<file path="src/rtl/mc_cpu_ctrl.sv">
// mc_cpu_ctrl: multi-cycle CPU control FSM with memory handshake, retire counter and error flags
module mc_cpu_ctrl #(
  parameter int unsigned MEM_TIMEOUT = 15,
  parameter int unsigned CNT_W = 32
) (
  input  logic             Clk,
  input  logic             Rst_n,
  input  logic             Run,
  input  logic [5:0]       Op,
  input  logic             Zero,
  input  logic             Mem_Ready,
  output logic             PC_We,
  output logic             IR_We,
  output logic             Mem_Rd,
  output logic             Mem_Wr,
  output logic             IorD,
  output logic             Reg_We,
  output logic             RegDst,
  output logic             MemToReg,
  output logic             ALUSrcA,
  output logic [1:0]       ALUSrcB,
  output logic [1:0]       ALUOp,
  output logic [1:0]       PCSrc,
  output logic [3:0]       State,
  output logic             Inst_Done,
  output logic [CNT_W-1:0] Inst_Cnt,
  output logic             Illegal,
  output logic             Bus_Err
);
  localparam logic [3:0] IDLE = 4'd0, FETCH = 4'd1, DECODE = 4'd2, MEM_ADDR = 4'd3,
                         MEM_RD = 4'd4, MEM_WB = 4'd5, MEM_WR = 4'd6, EXEC_R = 4'd7,
                         WB_R = 4'd8, EXEC_I = 4'd9, WB_I = 4'd10, BRANCH = 4'd11, JUMP = 4'd12;
  localparam logic [5:0] OP_R = 6'b000000, OP_LW = 6'b100011, OP_SW = 6'b101011,
                         OP_BEQ = 6'b000100, OP_ADDI = 6'b001000, OP_J = 6'b000010;
  localparam int WW = $clog2(MEM_TIMEOUT);
  logic [3:0] state, nxt, done_nxt;
  logic [WW-1:0] wait_cnt;
  logic waiting, timeout, legal;
  assign State = state;
  assign waiting = state == FETCH || state == MEM_RD || state == MEM_WR;
  // the counter only ever reaches MEM_TIMEOUT-1; one more low cycle is the timeout
  assign timeout = waiting && !Mem_Ready && wait_cnt == WW'(MEM_TIMEOUT - 1);
  assign legal = Op == OP_R || Op == OP_LW || Op == OP_SW || Op == OP_BEQ || Op == OP_ADDI || Op == OP_J;
  assign done_nxt = Run ? FETCH : IDLE;
  // next-state selection; a timed-out wait falls back to IDLE
  always_comb begin
    nxt = IDLE;
    case (state)
      IDLE:     nxt = (Run && !Bus_Err) ? FETCH : IDLE;
      FETCH:    nxt = timeout ? IDLE : Mem_Ready ? DECODE : FETCH;
      DECODE:   nxt = Op == OP_R ? EXEC_R : (Op == OP_LW || Op == OP_SW) ? MEM_ADDR :
                      Op == OP_BEQ ? BRANCH : Op == OP_ADDI ? EXEC_I : Op == OP_J ? JUMP : IDLE;
      MEM_ADDR: nxt = Op == OP_SW ? MEM_WR : MEM_RD;
      MEM_RD:   nxt = timeout ? IDLE : Mem_Ready ? MEM_WB : MEM_RD;
      MEM_WR:   nxt = timeout ? IDLE : Mem_Ready ? done_nxt : MEM_WR;
      EXEC_R:   nxt = WB_R;
      EXEC_I:   nxt = WB_I;
      MEM_WB, WB_R, WB_I, BRANCH, JUMP: nxt = done_nxt;
      default:  nxt = IDLE;
    endcase
  end
  // datapath controls decoded from the current state
  always_comb begin
    {PC_We, IR_We, Mem_Rd, Mem_Wr, IorD, Reg_We, RegDst, MemToReg, ALUSrcA} = '0;
    {ALUSrcB, ALUOp, PCSrc} = '0;
    {Inst_Done, Illegal} = '0;
    case (state)
      FETCH: begin
        Mem_Rd = 1'b1;
        ALUSrcB = 2'b01;
        IR_We = Mem_Ready;
        PC_We = Mem_Ready;
      end
      DECODE: begin
        ALUSrcB = 2'b11;
        Illegal = !legal;
      end
      MEM_ADDR, EXEC_I: begin
        ALUSrcA = 1'b1;
        ALUSrcB = 2'b10;
      end
      MEM_RD: {Mem_Rd, IorD} = 2'b11;
      MEM_WB: {Reg_We, MemToReg, Inst_Done} = 3'b111;
      MEM_WR: begin
        {Mem_Wr, IorD} = 2'b11;
        Inst_Done = Mem_Ready;
      end
      EXEC_R: begin
        ALUSrcA = 1'b1;
        ALUOp = 2'b10;
      end
      WB_R: {Reg_We, RegDst, Inst_Done} = 3'b111;
      WB_I: {Reg_We, Inst_Done} = 2'b11;
      BRANCH: begin
        ALUSrcA = 1'b1;
        ALUOp = 2'b01;
        PCSrc = 2'b01;
        PC_We = Zero;
        Inst_Done = 1'b1;
      end
      JUMP: begin
        PCSrc = 2'b10;
        PC_We = 1'b1;
        Inst_Done = 1'b1;
      end
      default: ;
    endcase
  end
  // state, wait counter, retire counter and sticky bus error
  always_ff @(posedge Clk or negedge Rst_n)
    if (!Rst_n) begin
      state <= IDLE;
      wait_cnt <= '0;
      Inst_Cnt <= '0;
      Bus_Err <= 1'b0;
    end else begin
      state <= nxt;
      wait_cnt <= (waiting && !Mem_Ready && !timeout) ? wait_cnt + WW'(1) : '0;
      if (Inst_Done) Inst_Cnt <= Inst_Cnt + CNT_W'(1);
      if (timeout) Bus_Err <= 1'b1;
    end
endmodule

</file>
<file path="config.mk">
export PLATFORM = ihp-sg13g2
export DESIGN_NAME = mc_cpu_ctrl
export DESIGN_NICKNAME = d
export VERILOG_FILES = /design/src/rtl/mc_cpu_ctrl.sv
export SDC_FILE = /design/constraint.sdc
export NUM_CORES = 1
export LEC_CHECK = 0
export BUFFER_PORTS_ARGS = -buffer_cell sg13g2_buf_2
export CAP_MARGIN = 20
export CORE_UTILIZATION = 48
export CTS_CLUSTER_SIZE = 7
export DETAILED_ROUTE_END_ITERATION = 7
export PLACE_DENSITY = 0.74
export SLEW_MARGIN = 15
export SYNTH_ARGS = -nofsm -noshare
export SYNTH_HDL_FRONTEND = slang
export SYNTH_SLANG_ARGS = --single-unit
</file>
<file path="constraint.sdc">
create_clock -name Clk -period 1.35 [get_ports Clk]
set_clock_uncertainty 0.1 [all_clocks]
set_input_delay 0.405 -clock Clk [delete_from_list [all_inputs] [get_ports Clk]]
set_output_delay 0.405 -clock Clk [all_outputs]
set_load 0.03 [all_outputs]
</file>
-- Yosys cells after proc, flatten, opt, wreduce, memory -nomap -nowiden
Cells that the tools add are included.
- logic and storage cells: 78
- input port bits: 11
- register bits after elaboration: 41
- eq/ne operators: 18
- mux-type cells: 30
- add/subtract/negate cells: 2
- reductions and logical operators: 24
- operators with widths (kind ; number):
    $pmux W4 S9 ; 1
    $add A32 B1 Y32 const B ; 1
    $eq A4 B4 Y1 const B ; 6
    $mux W4 ; 6
    $eq A4 B3 Y1 const B ; 4
    $eq A6 B6 Y1 const B ; 2
    $mux W1 ; 12
    $mux W3 ; 3
    $eq A4 B2 Y1 const B ; 2
    $logic_or A1 B1 Y1 ; 8
    $pmux W2 S2 ; 2
    $eq A6 B2 Y1 const B ; 1
    $eq A6 B3 Y1 const B ; 1
    $eq A6 B4 Y1 const B ; 1
    $logic_not A6 Y1 ; 1
    $mux W2 ; 3
    $pmux W2 S3 ; 1
    $reduce_or A2 Y1 ; 3
    $reduce_or A5 Y1 ; 1
    $add A4 B1 Y4 const B ; 1
    $eq A4 B1 Y1 const B ; 1
    $logic_and A1 B1 Y1 ; 4
    $logic_not A1 Y1 ; 4
    $logic_not A4 Y1 ; 1
    4 further kinds ; 4

-- Depth between registers and ports, before layout
Gate-level depths: netlist of run 1.
- depth after elaboration: 8
- mapped depth: 7
- depth with buffers taken out: 5

-- Worst setup path before layout of run 1
Ideal clock, no wire load.
- kind: register to output
- from: reg state[3] (netlist: State[3])
- to: out PC_We
- stages on the path, launching flop included: 6
- setup slack: -0.299 ns
- data arrival time: 1.144 ns
- data required time: 0.845 ns
- buffers on the path: 1
- cell sequence: dfrbpq_1 buf_1 nand2_1 nor3_1 a21oi_1 nand2b_1
- word-level cells in the longest chain between the ends: 2
- elaborated cells between the ends (all ways): 4
- those cells by class: eq/ne: 3; mux: 1
- ends and longest elaborated chain (what ; RTL line ; text):
    from (decl) ; 36 ; logic [3:0] state, nxt, done_nxt;
    from (signal assigned) ; 117 ; state <= nxt;
    $eq A4 B4 Y1 or $eq A4 B1 Y1 (tied branches) ; 67 ; case (state)
    $pmux W1 S3 (*) ; 67 ;
    to (decl) ; 12 ; output logic PC_We,
Mark *: on every way between the ends. The rest lies on a longest branch, timed or not.

-- Worst setup path in the final report of run 1
- from: in Op[0]
- to: out Illegal
- word-level cells in the longest chain between the ends: 8
- elaborated cells between the ends (all ways): 13
- those cells by class: eq/ne: 5; mux: 1; reduce/logical: 7
- ends and longest elaborated chain (what ; RTL line ; text):
    from (decl) ; 9 ; input logic [5:0] Op,
    $eq A6 B6 Y1 or $logic_not A6 Y1 (tied branches) ; 43 ; assign legal = Op == OP_R || Op == OP_LW || Op == OP_SW || Op == OP_BEQ || Op == OP_ADDI || Op == OP_J;
    $logic_or A1 B1 Y1 (4 in series) ; 43 ;
    $logic_or A1 B1 Y1 (*) ; 43 ;
    $logic_not A1 Y1 (*) ; 76 ; Illegal = !legal;
    $mux W1 (*) ; 67 ;
    to (decl) ; 27 ; output logic Illegal,
Marked as above.

==> results_dict.tcl, run 1 <==
set metrics [dict create \
    p_leak_nw 176 \
    dieArea_um2 16000 \
    min-delay-start "Inst_Cnt[31]" \
    fmax_mhz 636 \
    final_critical_path_setup_slack_ps -222 \
    regToRegStartpoint "State[2]" \
    post_synth_mux_area_share 0 \
    vdd.ir_drop.worst_mv 12.5 \
    placeableCoreArea_um2 7890 \
    rows 23 \
    syn-mean-instance-area_um2 17.0 \
    finalHoldViolations 0 \
    rrSetupSlack_ps -160 \
    ys.warnings.count 1 \
    drive_gt1_frac 0.353 \
    grt_pass1_wl_um 13800 \
    grt_util_metal4 0 \
    relSlewSlack 0.930 \
    layout.nets 405 \
    finalWorstPathRequiredPeriod_ps 1570 \
    main_combinational_cell_family_by_area_after_synthesis "simple AND/OR/NAND/NOR gates" \
    worstSetupStartpointType "input pin" \
    drt_iter0_markers 198 \
    worstRegToRegCells 9 \
    finalCritPeriodShare 1.16 \
    cts_buffers 9 \
    timing.critical_path.required_ps 850 \
    chipHeight_um 126 \
    dp_worst_setup_slack_ps -192 \
    capturing_element_type_of_the_critical_path "output pin" \
    worst-slew-pin-transition_ps 176 \
    grt_util_metal2 0.209 \
    global_route_metal3_utilization 0.108 \
    post_cts_hold_buffer_count 0 \
    clock-root-buffer "buf_4" \
    power-per-cell-area_nw_per_um2 729 \
    synth_cell_type_count 27 \
    failed_checks "setup timing" \
    hold_class "reg2reg" \
    avgRoutedWirePerCell_um 24.5 \
    dr.pass1.iters 4 \
    first_global_vias 2222 \
    dpl_cell_area_um2 5060 \
    detailroute.via_count 2335 \
    fin_worst_hold_slack_ps 187 \
    max_cap_violations 0 \
    post-dp-hpwl_um 6470 \
    dp_cells 351 \
    grtUsageTotal 0.0762 \
    layout.cell_area.non_filler_um2 6080 \
    post_drt_via_cell_ratio 5.85 \
    fanout_violations 0 \
    synth_simple_gate_area_share 0.279 \
    post_route_drc_violation_count 0 \
    syn-num-nets 246 \
    max_stage_delay_ps 120 \
    cts_tree "built" \
    syn-instance-count 235 \
    grt_setup_unrepaired "true" \
    crit_path_category "in2out" \
    io_pins 65 \
    synth_top_flop_cell "dfrbpq_1" \
    netlist_area_pre_place_um2 4010 \
    most_common_cell_after_layout_fill_and_taps_aside "buf_2" \
    largest_net_degree_at_the_start_of_global_routing 9 \
    synth_compound_gate_area_share 0.0561 \
    drt-total-wl_um 9790 \
    clkSinkCount 41 \
    n_antenna_cell 0 \
    setup_viol_count_final 45 \
    postRouteAntennaNets 0 \
    tap_cells 0 \
    hold_path_end "Inst_Cnt[31]" \
    mostFrequentLayoutCells "buf_2 (64), buf_1 (62), dfrbpq_1 (37)" \
    r2r_end "Inst_Cnt[20]" \
    cp_cell_sequence "buf_16 -> nor2_2 -> nand2b_1 -> nor3_2 -> buf_1 -> and2_1 -> nor4_2 -> buf_2" \
    final-max-slew-violation-count 0 \
    critical-path-slowest-cell "nor3_2" \
    whs_path_cells 1 \
    layoutNonFillerInstCount 399 \
    post-layout-total-power_w 0.00443 \
    clkTransAtPathRegs_ps 40 \
    ctsLongestPathBuffers 2 \
    worstPathMaxFanout 2 \
    globalplace.congestion 0.533 \
    clock_insertion_delay_at_the_later_pin_of_the_skew_report_ps 220 \
    h-tree-depth 3 \
    gr-total-overflow 0 \
    outcome "finished, violations left" \
    buffer_ports.inserted 64 \
    synth_sequential_area_ratio 0.501 \
    busiest_layer "Metal2" \
    cp_data_arrival_time_ps 1070 \
    antenna_found_initial 0 \
    synthToLayoutAreaGrowth_pct 51.8 \
    die_width_um 126 \
    synth_xor_area_frac 0.130 \
    postSynthRegisterBits 41 \
    floorplan.initialDensity 0.508 \
]
worst max path at each step:
stage / depth (start not counted) / endpoint / slack [ps] / startpoint
global placement: 8 / Inst_Cnt[31] / -180 / Mem_Ready
detailed placement: 8 / Inst_Cnt[31] / -190 / Mem_Ready
finish: 8 / Illegal / -220 / Op[0]
CTS: 5 / Inst_Done / -120 / State[2]
global route: 8 / Illegal / -280 / Op[0]
floorplan: 6 / Inst_Cnt[9] / -40 / Mem_Ready
per-stage QoR:
step	setup TNS, ps	utilization
final	-4160	0.771
after global routing	-7520	0.771
after CTS	-1270	0.718
after detailed placement	-4140	0.642
after global placement	-4160	0.642
after floorplan	-355	-
logic make-up after synthesis:
kind of cell / Yosys count
AO/OA/AOI/OAI: 22
flip-flops: 41
buffers and inverters: 18
XOR/XNOR: 36
AND/OR/NAND/NOR: 118
power breakdown:
group / total (W) / internal (W) / switching (W)
sequential: 0.00193 / 0.00185 / 0.0000862
clock: 0.000542 / 0.000261 / 0.000282
combinational: 0.00195 / 0.000977 / 0.000977
total: 0.00443 / 0.00308 / 0.00134
per-layer routing:
metal | wire, um | up-vias
Metal4 | 607 | 0
Metal3 | 3720 | 102
Metal2 | 5460 | 1060
Metal1 | - | 1173
Metal5 | 0 | -
worst max-delay path: cells and delay by family:
kind / cells / cell delay (ps)
and+or+nand+nor: 5 / 410
buffers and inverters: 3 / 250
synthesized netlist by cell type, drive strengths merged (3+ instances only):
library cell / n / area [um2]
and3: 4 / 50.8
nand4: 18 / 196
nand2b: 7 / 63.5
dfrbpq: 41 / 2010
nand2: 17 / 123
or2: 4 / 36.3
nand3: 13 / 118
inv: 5 / 27.2
and2: 14 / 127
buf: 13 / 105
a21oi: 7 / 68.9
and4: 9 / 131
xor2: 5 / 72.6
xnor2: 31 / 450
a22oi: 3 / 32.5
o21ai: 9 / 81.6
nor2: 16 / 116
nor3: 5 / 45.4
nor2b: 8 / 76.2
layout make-up:
class | count | area (um2)
Clock inverter | 7 | 38.1
Multi-Input combinational cell | 176 | 1990
Fill cell | 294 | 1810
Inverter | 5 | 27.2
Clock buffer | 9 | 131
Timing Repair Buffer | 161 | 1880
Sequential cell | 41 | 2020
state kept, by name (all words and copies together) (netlist names):
signal    cells
wait_cnt      4
Inst_Cnt     32
Bus_Err       1
State         4
what timing repair did:
item	4_1_cts	5_1_grt
gates resized for setup	40	50
setup buffers	23	11
endpoints found under the setup margin	33	47
pin swaps	12	16
Note: power is estimated with default switching activity, not from simulation.
==> run 2, diff against run 1 <==
--- a/config.mk
+++ b/config.mk
@@ -5,12 +5,14 @@
 export SDC_FILE = /design/constraint.sdc
 export NUM_CORES = 1
 export LEC_CHECK = 0
+export ABC_CLOCK_PERIOD_IN_PS = 1350
 export BUFFER_PORTS_ARGS = -buffer_cell sg13g2_buf_2
 export CAP_MARGIN = 20
 export CORE_UTILIZATION = 48
 export CTS_CLUSTER_SIZE = 7
 export DETAILED_ROUTE_END_ITERATION = 7
 export PLACE_DENSITY = 0.74
+export SETUP_SLACK_MARGIN = 0.3
 export SLEW_MARGIN = 15
 export SYNTH_ARGS = -nofsm -noshare
 export SYNTH_HDL_FRONTEND = slang
==> results_dict.tcl, run 2 <==
set metrics [dict create \
    post-dp-hpwl_um 6370 \
    floorplan.initialDensity 0.508 \
    io_pins 65 \
    ctsLongestPathBuffers 2 \
    clock-root-buffer "buf_4" \
    syn-num-nets 246 \
    largest_net_degree_at_the_start_of_global_routing 9 \
    synth_cell_type_count 27 \
    timing.repair.worst_endpoint_type "sequential cell input" \
    cts_buffers 9 \
    synth.top_cells.by_count "dfrbpq_1 (41), xnor2_1 (31), nand4_1 (18), nand2_1 (17), nor2_1 (16)" \
    h-tree-depth 3 \
    synth_top_flop_cell "dfrbpq_1" \
    synth_top_area_frac 0.501 \
    repair-timing-grt-worst-ep "State[2]$_DFF_PN0_/D" \
    chipHeight_um 126 \
    lastStage "global routing (5_1_grt)" \
    die_width_um 126 \
    postSynthRegisterBits 41 \
    syn-mean-instance-area_um2 17.0 \
    post_cts_hold_buffer_count 0 \
    error_message "[ERROR DPL-0038] Utilization greater than 100%, impossible to legalize" \
    buffer_ports.inserted 64 \
    netlist_area_pre_place_um2 4010 \
    syn-instance-count 235 \
    synth_most_common_cell "dfrbpq_1" \
    synth_sequential_area_ratio 0.501 \
    rows 23 \
    synthTopCellsByArea "dfrbpq_1 (50%), xnor2_1 (11%), nand4_1 (4.9%)" \
    outcome "did not finish" \
    ys.warnings.count 1 \
    clkSinkCount 41 \
    synth_top_cell_by_area "dfrbpq_1" \
    globalplace.congestion 0.515 \
]
run 2: cell counts after synthesis:
No cell type changed its count.
run 2: cell families after synthesis:
group,share of synthesized area
flip-flops,0.501
XOR/XNOR,0.130
AND/OR/NAND/NOR,0.279
AO/OA/AOI/OAI,0.0561
buffers and inverters,0.0331
run 2: metrics by stage:
step                      area [um2]  worst slack [ps]  utilization  std cells  TNS, ps
after floorplan                 4110             -44.3            -        235     -385
after global placement          5070              -134        0.643        347    -2760
after detailed placement        5070              -187        0.643        347    -3540
after CTS                       7010              -154        0.889        427    -1800
run 2: timing repair:
| item | CTS |
|---|---|
| hold endpoints to repair | 0 |
| pin swaps | 42 |
| gates resized for setup | 193 |
| setup endpoints to repair | 94 |
| setup buffers | 64 |
==> run 3, diff against run 2 <==
==> config.mk (replaced) <==
export PLATFORM = ihp-sg13g2
export DESIGN_NAME = mc_cpu_ctrl
export DESIGN_NICKNAME = d
export VERILOG_FILES = /design/src/rtl/mc_cpu_ctrl.sv
export SDC_FILE = /design/constraint.sdc
export NUM_CORES = 1
export LEC_CHECK = 0
export ABC_CLOCK_PERIOD_IN_PS = 1800
export BUFFER_PORTS_ARGS = -buffer_cell sg13g2_buf_2
export CAP_MARGIN = 20
export CORE_UTILIZATION = 40
export DETAILED_ROUTE_END_ITERATION = 7
export PLACE_DENSITY_LB_ADDON = 0.15
export SLEW_MARGIN = 15
export SYNTH_ARGS = -nofsm -noshare
export SYNTH_HDL_FRONTEND = slang
export SYNTH_SLANG_ARGS = --single-unit
==> constraint.sdc (replaced) <==
create_clock -name Clk -period 1.8 [get_ports Clk]
set_clock_uncertainty 0.1 [all_clocks]
set_input_delay 0.54 -clock Clk [delete_from_list [all_inputs] [get_ports Clk]]
set_output_delay 0.54 -clock Clk [all_outputs]
set_load 0.03 [all_outputs]
==> results_dict.tcl, run 3 (synthesized netlist as in run 1, its figures left out) <==
set metrics [dict create \
    mostFrequentLayoutCells "buf_2 (63), dfrbpq_1 (38), buf_1 (37)" \
    final-max-slew-violation-count 0 \
    layoutNonFillerInstCount 345 \
    post-layout-total-power_w 0.00276 \
    h-tree-depth 3 \
    p_leak_nw 317 \
    first_global_vias 1914 \
    most_common_cell_after_layout_fill_and_taps_aside "buf_2" \
    grt_pass1_wl_um 12400 \
    antenna_found_initial 0 \
    worstSetupStartpointType "input pin" \
    layout.nets 351 \
    die_width_um 135 \
    largest_net_degree_at_the_start_of_global_routing 9 \
    post_route_drc_violation_count 0 \
    max_cap_violations 0 \
    finalCritPeriodShare 0.982 \
    crit_path_category "in2out" \
    power-per-cell-area_nw_per_um2 541 \
    drive_gt1_frac 0.272 \
    post_cts_hold_buffer_count 0 \
    tap_cells 0 \
    grtUsageTotal 0.0610 \
    synthToLayoutAreaGrowth_pct 27.6 \
    detailroute.via_count 1941 \
    cp_data_arrival_time_ps 1130 \
    cts_buffers 9 \
    fanout_violations 0 \
    worst-slew-pin-transition_ps 232 \
    gr-total-overflow 0 \
    postRouteAntennaNets 0 \
    clkSinkCount 41 \
    clkTransAtPathRegs_ps 40 \
    timing.critical_path.required_ps 1160 \
    outcome "finished, final reports clean" \
    finalHoldViolations 0 \
    dp_worst_setup_slack_ps -24.7 \
    ctsLongestPathBuffers 2 \
    dieArea_um2 18200 \
    chipHeight_um 135 \
    avgRoutedWirePerCell_um 23.0 \
    cts_tree "built" \
    n_antenna_cell 0 \
    capturing_element_type_of_the_critical_path "output pin" \
    buffer_ports.inserted 64 \
    clock_insertion_delay_at_the_later_pin_of_the_skew_report_ps 230 \
    relSlewSlack 0.908 \
    largest_register_ffs 32 \
    worstPathMaxFanout 2 \
    dr.pass1.iters 4 \
    globalplace.congestion 0.514 \
    floorplan.initialDensity 0.410 \
    placeableCoreArea_um2 9770 \
    rows 26 \
    fmax_mhz 566 \
    io_pins 65 \
    finalWorstPathRequiredPeriod_ps 1770 \
    post_drt_via_cell_ratio 5.63 \
    clock-root-buffer "buf_4" \
    dp_cells 315 \
    fin_setup_tns_ps 0 \
    drt_iter0_markers 146 \
    drt-total-wl_um 7930 \
    max_flop_register "Inst_Cnt" \
    post-dp-hpwl_um 6050 \
    vdd.ir_drop.worst_mv 4.31 \
    hold_class "reg2reg" \
    final_critical_path_setup_slack_ps 31.8 \
    setup_viol_count_final 0 \
]
[run 3: worst paths after layout]
kind,slack (ps),startpoint,cells after the start,endpoint
worst min register to register,190,Inst_Cnt[31],1,Inst_Cnt[31]
max in group asynchronous,770,Rst_n,3,Inst_Cnt[14]
worst max-delay path,30,Op[0],7,Illegal
worst max register to register,280,State[3],8,Inst_Cnt[23]
worst min-delay path,190,Inst_Cnt[31],1,Inst_Cnt[31]
min in group asynchronous,430,Rst_n,1,Inst_Cnt[24]
[run 3: final cells by class]
type | instances | area [um2]
Fill cell | 566 | 4650
Sequential cell | 41 | 2010
Multi-Input combinational cell | 176 | 1910
Timing Repair Buffer | 107 | 987
Clock buffer | 9 | 131
Clock inverter | 7 | 38.1
Inverter | 5 | 27.2
[run 3: worst max-delay path, stage by stage]
cell      delay (ps)
buf_2             70
nor2_2            60
nand2b_1          80
nor3_2           120
and2_1           110
nor4_2            40
buf_2            110
[run 3: where the power goes]
| part | switching [W] | internal (W) | total (W) |
|---|---|---|---|
| clock | 0.000210 | 0.000195 | 0.000406 |
| sequential | 0.0000848 | 0.00138 | 0.00147 |
| combinational | 0.000539 | 0.000349 | 0.000889 |
[run 3: layer usage]
| metal | track usage | routed length (um) | up-vias | share of wire |
|---|---|---|---|---|
| Metal1 | - | - | 1057 | - |
| Metal2 | 0.172 | 4750 | 864 | 0.60 |
| Metal3 | 0.0829 | 3080 | 20 | 0.39 |
| Metal4 | 0 | 101 | 0 | 0.013 |
| Metal5 | 0 | 0 | - | 0 |
[run 3: metrics by stage]
stage	cell area (um2)	hold WS, ps	util
final	5110	191	0.523
after detailed placement	4730	184	0.484
after global placement	4730	174	0.484
after floorplan	4020	168	-
after global routing	5110	208	0.523
after CTS	4910	199	0.502
[run 3: timing repair]
item / in CTS / in global routing
setup buffers: 0 / 14
resized for setup: 1 / 21
gates cloned: 0 / 0
endpoints found under the setup margin: 1 / 5
pin swaps: 1 / 8
==> run 4, diff against run 3 <==
--- a/config.mk
+++ b/config.mk
@@ -8,7 +8,9 @@
 export ABC_CLOCK_PERIOD_IN_PS = 1800
 export BUFFER_PORTS_ARGS = -buffer_cell sg13g2_buf_2
 export CAP_MARGIN = 20
-export CORE_UTILIZATION = 40
+export CELL_PAD_IN_SITES_DETAIL_PLACEMENT = 2
+export CELL_PAD_IN_SITES_GLOBAL_PLACEMENT = 2
+export CORE_UTILIZATION = 34
 export DETAILED_ROUTE_END_ITERATION = 7
 export PLACE_DENSITY_LB_ADDON = 0.15
 export SLEW_MARGIN = 15
==> results_dict.tcl, run 4 (synthesized netlist as in run 1, its figures left out) <==
set metrics [dict create \
    outcome "finished, final reports clean" \
    tap_cells 0 \
    detailroute.via_count 1950 \
    crit_path_category "in2out" \
    post-dp-hpwl_um 7190 \
    die_width_um 144 \
    ctsLongestPathBuffers 2 \
    regToRegStartpoint "State[3]" \
    worst_setup_path_startpoint "Op[5]" \
    final-max-slew-violation-count 0 \
    worstPathMaxFanout 2 \
    worstSetupStartpointType "input pin" \
    share_comb_of_total_power 0.330 \
    power.sequential.fraction 0.521 \
    max_cap_violations 0 \
    drive_gt1_frac 0.297 \
    post-layout-total-power_w 0.00283 \
    vdd.ir_drop.worst_mv 5.29 \
    p_leak_nw 414 \
    largest_net_degree_at_the_start_of_global_routing 9 \
    grt_pass1_wl_um 14300 \
    fin_worst_hold_slack_ps 196 \
    relSlewSlack 0.922 \
    max_stage_delay_ps 120 \
    io_pins 65 \
    fmax_mhz 562 \
    postRouteAntennaNets 0 \
    fanout_violations 0 \
    n_antenna_cell 0 \
    p_switching_w 0.000886 \
    cts_buffers 9 \
    post_cts_hold_buffer_count 0 \
    avgRoutedWirePerCell_um 27.0 \
    setup_viol_count_final 0 \
    floorplan.initialDensity 0.350 \
    placeableCoreArea_um2 11400 \
    dp_worst_setup_slack_ps -41.9 \
    chipHeight_um 144 \
    largest_register_ffs 32 \
    antenna_found_initial 0 \
    post_route_drc_violation_count 0 \
    capturing_element_type_of_the_critical_path "output pin" \
    worst-slew-pin-transition_ps 196 \
    grt_setup_unrepaired "true" \
    grtUsageTotal 0.0618 \
    drt_iter0_markers 109 \
    cp_cell_sequence "buf_16 -> nor2_2 -> nand2b_1 -> nor3_2 -> and2_1 -> nor4_2 -> buf_2" \
    hold_class "reg2reg" \
    drt-total-wl_um 9160 \
    gr-total-overflow 0 \
    clock-root-buffer "buf_4" \
    detailroute.wirelength.metal4_um 13 \
    whs_path_cells 1 \
    cts_tree "built" \
    clock_insertion_delay_at_the_later_pin_of_the_skew_report_ps 230 \
    finalWorstPathRequiredPeriod_ps 1780 \
    min-delay-start "Inst_Cnt[31]" \
    power_switching_share 0.313 \
    drt-metal2-wl_um 5380 \
    metal3_wirelength_um 3770 \
    critical-path-slowest-cell "buf_2" \
    buffer_ports.inserted 64 \
    finalCritPeriodShare 0.989 \
    finalHoldViolations 0 \
    layout.nets 346 \
    layout.filler_cells 767 \
    dr.pass1.iters 4 \
    pwr-share-clk 0.149 \
    clkSinkCount 41 \
    power.internal_w 0.00194 \
    globalplace.congestion 0.512 \
    dieArea_um2 20600 \
    rows 28 \
    clkTransAtPathRegs_ps 40 \
    synthToLayoutAreaGrowth_pct 26.9 \
    h-tree-depth 3 \
    cp_data_arrival_time_ps 1140 \
    power-per-cell-area_nw_per_um2 557 \
    fin_setup_tns_ps 0 \
    first_global_vias 2148 \
    timing.critical_path.required_ps 1160 \
    final_critical_path_setup_slack_ps 20.4 \
    worstRegToRegCells 8 \
    mostFrequentLayoutCells "buf_2 (69), dfrbpq_1 (37), xnor2_1 (31)" \
    max_flop_register "Inst_Cnt" \
    post_drt_via_cell_ratio 5.74 \
    most_common_cell_after_layout_fill_and_taps_aside "buf_2" \
]
## run 4: changes by cell type in the layout (fill, tap and decap cells not counted), sizes merged
cell,change
buf,-5
## run 4: metal layers
layer | track usage | part of all wire | vias up
Metal3 | 0.0885 | 0.41 | 4
Metal5 | 0 | 0 | -
Metal4 | 0 | 0.0014 | 0
Metal2 | 0.168 | 0.59 | 896
Metal1 | - | - | 1050
## run 4: power by group through the flow
stage / clock network [W] / logic, W / registers (W)
floorplan: 0 / 0.000491 / 0.00154
global placement: 0 / 0.000877 / 0.00148
detailed placement: 0 / 0.000899 / 0.00148
CTS: 0.000437 / 0.000910 / 0.00147
global route: 0.000477 / 0.00102 / 0.00149
finish: 0.000422 / 0.000934 / 0.00147
## run 4: final cells by class
cell class | count | area, um2 | area share
Clock buffer | 9 | 131 | 0.0257
Clock inverter | 7 | 38.1 | 0.00750
Timing Repair Buffer | 102 | 951 | 0.187
Inverter | 5 | 29.0 | 0.00571
Multi-Input combinational cell | 176 | 1920 | 0.377
Sequential cell | 41 | 2020 | 0.397
## run 4: path summary, 6_finish.rpt
path | to | slack [ps]
worst max-delay path | Illegal | 20
worst min-delay path | Inst_Cnt[31] | 200
worst max register to register | Inst_Cnt[23] | 320
worst min register to register | Inst_Cnt[31] | 200
max in group asynchronous | wait_cnt[1] | 770
min in group asynchronous | Inst_Cnt[30] | 440
## run 4: worst max-delay path, delay by kind of cell
family                 cells  cell delay (ps)
AND/OR/NAND/NOR            5              420
buffers and inverters      2              180
## run 4: repair_timing
action                                  CTS  global route
endpoints found under the setup margin    2             9
setup buffers                             1             4
resized for setup                         5            17
pin swaps                                 2             7
## run 4: stage by stage
stage,area [um2],std cells,util
3_5_place_dp,4760,319,0.417
5_1_grt,5080,340,0.445
3_3_place_gp,4760,319,0.417
2_1_floorplan,4020,235,-
6_report,5080,340,0.445
4_1_cts,4960,336,0.434
